<file path="src/rtl/amplitude_detector.sv">
// amplitude_detector: I/Q magnitude front end feeding the averager.
//   Stage 1: |I|, |Q| (the most negative input maps exactly to 2^(NBITS-1)).
//   Stage 2: alpha-max-beta-min magnitude, mag = max + 3/8 * min.
//   Stage 3: window of 2^WBITS valid samples reduced to one amplitude word,
//            qualified by a one-cycle next strobe.
// Optional feature macro: AMPLITUDE_DETECTOR_PEAK_EN
//   defined   -> window result is the peak magnitude
//   undefined -> window result is the truncated mean magnitude (default)
module amplitude_detector #(
    parameter int NBITS = 16,
    parameter int WBITS = 4
) (
    input  logic             clk,
    input  logic             rst,
    input  logic             in_valid,
    input  logic [NBITS-1:0] i_data,
    input  logic [NBITS-1:0] q_data,
    output logic [NBITS-1:0] amplitude,
    output logic             next,
    output logic [WBITS-1:0] win_pos
);

    // ------------------------------------------------------------------
    // Stage 1: absolute values
    // ------------------------------------------------------------------
    logic [NBITS-1:0] w_ai;
    logic [NBITS-1:0] w_aq;
    logic [NBITS-1:0] r_ai;
    logic [NBITS-1:0] r_aq;
    logic             r_v1;

    // Two's-complement negate when the sign bit is set; read as unsigned the
    // most negative value negates onto itself, which is exactly 2^(NBITS-1).
    always_comb begin
        w_ai = i_data;
        w_aq = q_data;
        if (i_data[NBITS-1]) w_ai = ~i_data + NBITS'(1);
        if (q_data[NBITS-1]) w_aq = ~q_data + NBITS'(1);
    end

    // Register absolute values and their valid flag
    always_ff @(posedge clk) begin
        if (rst) begin
            r_v1 <= 1'b0;
            r_ai <= '0;
            r_aq <= '0;
        end else begin
            r_v1 <= in_valid;
            if (in_valid) begin
                r_ai <= w_ai;
                r_aq <= w_aq;
            end
        end
    end

    // ------------------------------------------------------------------
    // Stage 2: magnitude approximation
    // ------------------------------------------------------------------
    logic [NBITS-1:0] w_mx;
    logic [NBITS-1:0] w_mn;
    logic [NBITS-1:0] w_mag;
    logic [NBITS-1:0] r_mag;
    logic             r_v2;

    // Sort the two absolute values and form max + min/4 + min/8; the worst
    // case of 1.375 * 2^(NBITS-1) still fits in NBITS bits.
    always_comb begin
        w_mx = r_ai;
        w_mn = r_aq;
        if (r_aq > r_ai) begin
            w_mx = r_aq;
            w_mn = r_ai;
        end
        w_mag = w_mx + (w_mn >> 2) + (w_mn >> 3);
    end

    // Register magnitude and its valid flag
    always_ff @(posedge clk) begin
        if (rst) begin
            r_v2  <= 1'b0;
            r_mag <= '0;
        end else begin
            r_v2 <= r_v1;
            if (r_v1) r_mag <= w_mag;
        end
    end

    // ------------------------------------------------------------------
    // Stage 3: window reduction
    // ------------------------------------------------------------------
`ifdef AMPLITUDE_DETECTOR_PEAK_EN
    localparam int AW = NBITS;
`else
    localparam int AW = NBITS + WBITS;
`endif

    logic [AW-1:0]    r_acc;
    logic [AW-1:0]    w_fold;
    logic [NBITS-1:0] w_result;
    logic [WBITS-1:0] r_cnt;
    logic [NBITS-1:0] r_amp;
    logic             r_next;
    logic             w_last;

    assign w_last = (r_cnt == '1);

    // Fold the current magnitude into the accumulator; the same folded value
    // also yields the window result when this is the last sample.
`ifdef AMPLITUDE_DETECTOR_PEAK_EN
    always_comb begin
        w_fold = r_acc;
        if (r_mag > r_acc) w_fold = r_mag;
        w_result = w_fold;
    end
`else
    always_comb begin
        w_fold   = r_acc + AW'(r_mag);
        w_result = w_fold[AW-1:WBITS];
    end
`endif

    // Window counter, accumulator and held result with its strobe
    always_ff @(posedge clk) begin
        if (rst) begin
            r_cnt  <= '0;
            r_acc  <= '0;
            r_amp  <= '0;
            r_next <= 1'b0;
        end else begin
            r_next <= 1'b0;
            if (r_v2) begin
                if (w_last) begin
                    r_amp  <= w_result;
                    r_next <= 1'b1;
                    r_acc  <= '0;
                    r_cnt  <= '0;
                end else begin
                    r_acc <= w_fold;
                    r_cnt <= r_cnt + WBITS'(1);
                end
            end
        end
    end

    assign amplitude = r_amp;
    assign next      = r_next;
    assign win_pos   = r_cnt;

endmodule

</file>
<file path="config.mk">
export PLATFORM = ihp-sg13g2
export DESIGN_NAME = amplitude_detector
export DESIGN_NICKNAME = d
export VERILOG_FILES = /design/src/rtl/amplitude_detector.sv
export SDC_FILE = /design/constraint.sdc
export NUM_CORES = 1
export LEC_CHECK = 0
export ABC_AREA = 1
export BUFFER_PORTS_ARGS = -buffer_cell sg13g2_buf_4
export CORE_MARGIN = 20
export CORE_UTILIZATION = 55
export DETAILED_ROUTE_END_ITERATION = 12
export GPL_ROUTABILITY_DRIVEN = 0
export GPL_TIMING_DRIVEN = 0
export PLACE_DENSITY = 0.78
export SYNTH_ARGS = -nofsm -noshare
export SYNTH_HDL_FRONTEND = slang
export SYNTH_SLANG_ARGS = --single-unit
</file>
<file path="constraint.sdc">
create_clock -name clk -period 2.6 [get_ports clk]
set_input_delay 0.52 -clock clk [delete_from_list [all_inputs] [get_ports clk]]
set_output_delay 0.52 -clock clk [all_outputs]
set_load 0.02 [all_outputs]
</file>
# After elaboration in Yosys (flattened, before gate mapping)
# Cells that the tools add are included.
totals:
  in_bits: 35
  out_inout_bits: 21
  word_cells: 29
  regBits: 91
classes:
  order_cmp: 1
  n_reduce_logical: 2
  add_sub_neg: 6
  muxes: 7
  n_bitwise: 3
  eq_ne: 1
ops:
  columns: ["operator", "n"]
  rows:
  - ["16-bit 2-to-1 mux", 4]
  - ["16-bit by 1-bit adder with 16-bit output (second input constant)", 2]
  - ["16-bit inverter", 2]
  - ["20-bit by 16-bit adder with 20-bit output", 1]
  - ["20-bit 2-to-1 mux", 1]
  - ["16-bit by 13-bit adder with 16-bit output", 1]
  - ["16-bit by 14-bit adder with 16-bit output", 1]
  - ["16-bit > comparator", 1]
  - ["4-bit by 1-bit adder with 4-bit output (second input constant)", 1]
  - ["4-bit equality test (second input constant)", 1]
  - ["4-bit 2-to-1 mux", 1]
  - ["2-bit AND reduction", 1]
  - ["2-bit OR reduction", 1]
  - ["1-bit 2-to-1 mux", 1]
  - ["1-bit inverter", 1]

# Logic depth before layout (Yosys ltp)
logic_depth:
  depth_word: 4
  depth_mapped: 39
  ltp_nobuf: 38

# Worst setup path after synthesis
# Ideal clock, no wire load.
synth_path:
  kind: "reg-to-reg"
  from: "register r_ai[15]"
  to: "register r_mag[14]"
  slack_ns: -0.108
  synth_period_minus_slack_ns: 2.708
  n_path_buf: 2
  setup_time_ns: 0.118
  arrival_time_ns: 2.590
  stages_incl_launch_ff: 33
  required_time_ns: 2.482
  cell_sequence: "dfrbpq_1 > nand2_2 > inv_4 > nor2_2 > nor2_2 > nand3_1 > nor2_2 > nor2b_2 > nor2b_2 > nand2_2 > nand2_2 > buf_8 > buf_8 > o21ai_1 > xor2_1 > xnor2_1 > xor2_1 > nand2_1 > nand2_2 > nand2_2 > nand2_2 > nand3_1 > nand2_2 > nand2_2 > nand2_2 > nand3_1 > nand2_2 > nand3_1 > nand2_2 > nand2_2 > nand2b_1 > nor2b_2 > nor2b_2"
synth_via:
  elab_chain_len: 4
  word_cells_on_any_way: 5
  cone_classes: "2 x add/sub; 1 x order compare; 2 x mux"
synth_rtl:
  columns: ["item", "line_no", "rtl"]
  rows:
  - ["from (decl)", "28", "logic [NBITS-1:0] r_ai;"]
  - ["from (signal assigned)", "50", "r_ai <= w_ai;"]
  - ["16-bit > comparator", "70", "if (r_aq > r_ai) begin"]
  - ["16-bit 2-to-1 mux", "70", null]
  - ["16-bit by 14-bit adder with 16-bit output", "74", "w_mag = w_mx + (w_mn >> 2) + (w_mn >> 3);"]
  - ["16-bit by 13-bit adder with 16-bit output *", "74", null]
  - ["to (signal assigned)", "84", "if (r_v1) r_mag <= w_mag;"]
  - ["to (decl)", "62", "logic [NBITS-1:0] r_mag;"]
# Every way passes the cells marked *; elsewhere a longest branch is shown, timed or not.
# A chain may end at the register's enable or synchronous reset.

# Final worst setup path
layout_path:
  from: "register r_aq[10]"
  to: "register r_mag[15]"
layout_via:
  elab_chain_len: 4
  word_cells_on_any_way: 5
  cone_classes: "2 x add/sub; 1 x order compare; 2 x mux"
layout_rtl:
  columns: ["item", "line_no", "rtl"]
  rows:
  - ["from (decl)", "29", "logic [NBITS-1:0] r_aq;"]
  - ["from (signal assigned)", "51", "r_aq <= w_aq;"]
  - ["16-bit > comparator", "70", null]
  - ["16-bit 2-to-1 mux", "70", null]
  - ["16-bit by 14-bit adder with 16-bit output", "74", null]
  - ["16-bit by 13-bit adder with 16-bit output *", "74", null]
# Marks and branches as above.

==> results by group <==
Cells and area
  – Final cell count without fillers: roughly 1300
  – Area delta synth->final: 38.0%
  – Final nets: about 1300
  – Post-route cell area: around 16000 um^2
  – Share of layout cells above drive strength 1: 0.166
  – Antenna Cells: 0
  – Final core occ: 0.789
  – Commonest non-fill, non-tap cells in the layout: buf_1, nand2_1, o21ai_1
  – Commonest non-fill, non-tap cell in the layout: buf_1

Power and ir drop
  – Design Power: between 5 and 6 mW
  – Max rail drop VDD: roughly 0.009 V
  – Power density over cell area: ~330 nW/um^2
  – Lkg Pwr: a little under 400 nW

Clocking
  – Worst-skew pair later-pin latency: approximately 0.3 ns
  – Worst-case clock buffer depth: 2
  – CTS tree: built
  – Root Buffer Master: buf_8
  – CTS buffer count: 17
  – Hold Buf Count CTS: 0
  – Clk sinks: 91
  – H-tree depth: 4
  – CTS clk-pin slew, worst paths: 0.03 ns

Die
  – CORE AREA: 20200 um^2
  – Site row count: 37
  – Die Area: around 34000 um^2
  – Ports: 56
  – Initial core utilization: 0.572
  – Die H: ~180 um
  – Chip width: 185 um
  – TAP cells: 0

Global routing
  – GRT Total Usage: 0.101
  – Initial antenna violation count: 0
  – Global-route wire length before repair: between 40 and 50 mm
  – Vias in the first global route: roughly 6500
  – Largest net degree at the start of global routing: 17
  – Grt total ovfl: 0

Critical path
  – Crit Path Category: flip-flop to flip-flop
  – Crit-path max FO: 8
  – Worst path required time: between 2 and 3 ns
  – Critical Path End Type: flip-flop
  – Critical-path top delay cell: dfrbpq_2
  – Critical Path AT: between 3 and 4 ns
  – Max stage delay on crit path: 0.23 ns
  – Most used cell, CP: nand2_2
  – R2R depth: 34
  – Critical path launch point type: flip-flop

Placement
  – Cells after DPL: ~1100
  – DP Worst Slack: -1.24 ns
  – DP Area: ~13000 um^2
  – HPWL after DPL: 16.5 mm
  – PortBufs: 52

Drt
  – First-pass DRT Iterations: 4
  – Initial DRC Count: a little over 500
  – DRC errors left: 0
  – Final wirelength: about 28 mm
  – Final ANT Viol Nets: 0
  – Wirelength per Cell: 21.6 um
  – Via density: about 5.7
  – Via Count: 7293

Yosys
  – Post-synth cell types: 28
  – Syn Area/Cell: 13.0 um^2
  – Mapped cell area: 11600 um^2
  – Syn. warnings: 1
  – Syn Inst Count: just under 900
  – Flops & latches, synth: a little over 90
  – Sequential share of the synthesized area: 0.386

STA
  – Max-fanout violation count: 1
  – RSZ-0062 raised after global routing: yes
  – Max Freq: ~0.30 GHz
  – Fin crit period: ~3.3 ns
  – Setup slack after layout: -0.726 ns
  – Worst-case clock skew: 0.00476 ns
  – TNS Setup: -6.01 ns
  – Final setup vio count: 12
  – Tcrit/Tclk final: 1.28
  – Worst Max-Slew Pin Slew: a little under 0.3 ns
  – Final hold slack: slightly below 0.3 ns
  – Final Hold Fails: 0
  – Final slew viol count: 0
  – Max-slew headroom: 0.883

Run status
  – Run status: complete, but fails checks
  – Failing checks: max-fanout violations, negative setup slack

Hold path
  – Worst hold path depth: 2
  – Min-delay worst type: flip-flop to flip-flop

Flow run
  – Number of max-cap violations: 0
-- worst max-delay path: cells and delay by family (launching register included) --
kind / cells / cell delay (ns)
compound gates: 2 / 0.28
xor+xnor: 2 / 0.38
buf+inv: 13 / 0.96
flops: 1 / 0.23
simple gates: 17 / 1.35
-- worst paths after layout --
| kind | from | end | slack, ns |
|---|---|---|---|
| max | r_aq[10]$_SDFFE_PP0P_ | r_mag[15]$_SDFFE_PP0P_ | -0.73 |
| max reg2reg | r_aq[10]$_SDFFE_PP0P_ | r_mag[15]$_SDFFE_PP0P_ | -0.73 |
| min reg2reg | amplitude[11]$_SDFFE_PP0P_ | amplitude[11]$_SDFFE_PP0P_ | 0.30 |
| min | amplitude[11]$_SDFFE_PP0P_ | amplitude[11]$_SDFFE_PP0P_ | 0.30 |
-- where the power goes --
part | total, mW | internal [mW] | switching, mW
Sequential | 2.05 | 2.00 | 0.0493
Clock | 1.44 | 0.970 | 0.473
Combinational | 1.84 | 0.890 | 0.953
-- flip-flops by register name, summed over array words and instances (netlist names) --
| register | count |
|---|---|
| r_v1 | 1 |
| r_v2 | 1 |
| r_aq | 16 |
| amplitude | 16 |
| r_mag | 16 |
| r_acc | 20 |
| r_ai | 16 |
| next | 1 |
| win_pos | 4 |
-- cell type report --
type	instances	area, um^2
fill	841	4270
buffer	36	445
tie	91	660
inverter	85	494
timing repair buffer	273	2580
clock buffer	27	822
clock inverter	5	27.2
sequential	91	4500
multi-input combinational	677	6410
-- cells in the mapped netlist --
| cell | instances | area [um^2] |
|---|---|---|
| nand2_2 | 17 | 185 |
| dfrbpq_1 | 91 | 4460 |
| tiehi | 1 | 7.26 |
| nor3_1 | 8 | 72.6 |
| xnor2_1 | 54 | 784 |
| nand2b_1 | 25 | 227 |
| nor2_1 | 66 | 479 |
| nor4_1 | 2 | 21.8 |
| inv_4 | 1 | 10.9 |
| and2_1 | 3 | 27.2 |
| inv_1 | 80 | 435 |
| nor2b_2 | 6 | 76.2 |
| buf_1 | 26 | 189 |
| buf_8 | 5 | 118 |
| buf_4 | 3 | 43.5 |
| nand2_1 | 191 | 1390 |
| or2_1 | 7 | 63.5 |
| buf_2 | 3 | 27.2 |
| a22oi_1 | 3 | 32.5 |
| xor2_1 | 27 | 392 |
| inv_2 | 4 | 29.0 |
| a21oi_1 | 94 | 853 |
| a21o_1 | 5 | 63.5 |
| o21ai_1 | 100 | 907 |
| nor2b_1 | 24 | 218 |
| nand3b_1 | 6 | 76.2 |
| nand3_1 | 31 | 281 |
| nor2_2 | 8 | 87.1 |
-- repair_timing --
item                       CTS  global route
setup buffers              162            74
hold endpoints to repair     0             0
setup endpoints to repair   17            24
gates cloned                 0             0
pin swaps                   34            44
gates resized for setup     53            60
-- routing by layer --
layer | GRT usage | wire, um | vias to the layer above
Metal5 | 0 | 17 | -
Metal1 | - | - | 3621
Metal2 | 0.277 | 14400 | 3224
Metal4 | 0.0159 | 3410 | 2
Metal3 | 0.130 | 9910 | 446
-- cells by family after synthesis --
| kind of cell | count (synthesis) | synth area share |
|---|---|---|
| AOI/OAI and AO/OA | 202 | 0.161 |
| xor gates and xnor gates | 81 | 0.102 |
| buffers and inverters | 122 | 0.0738 |
| DFF | 91 | 0.386 |
| other | 1 | 0.000628 |
| and+or+nand+nor | 394 | 0.277 |
No activity file was read; power rests on OpenSTA's default activity.
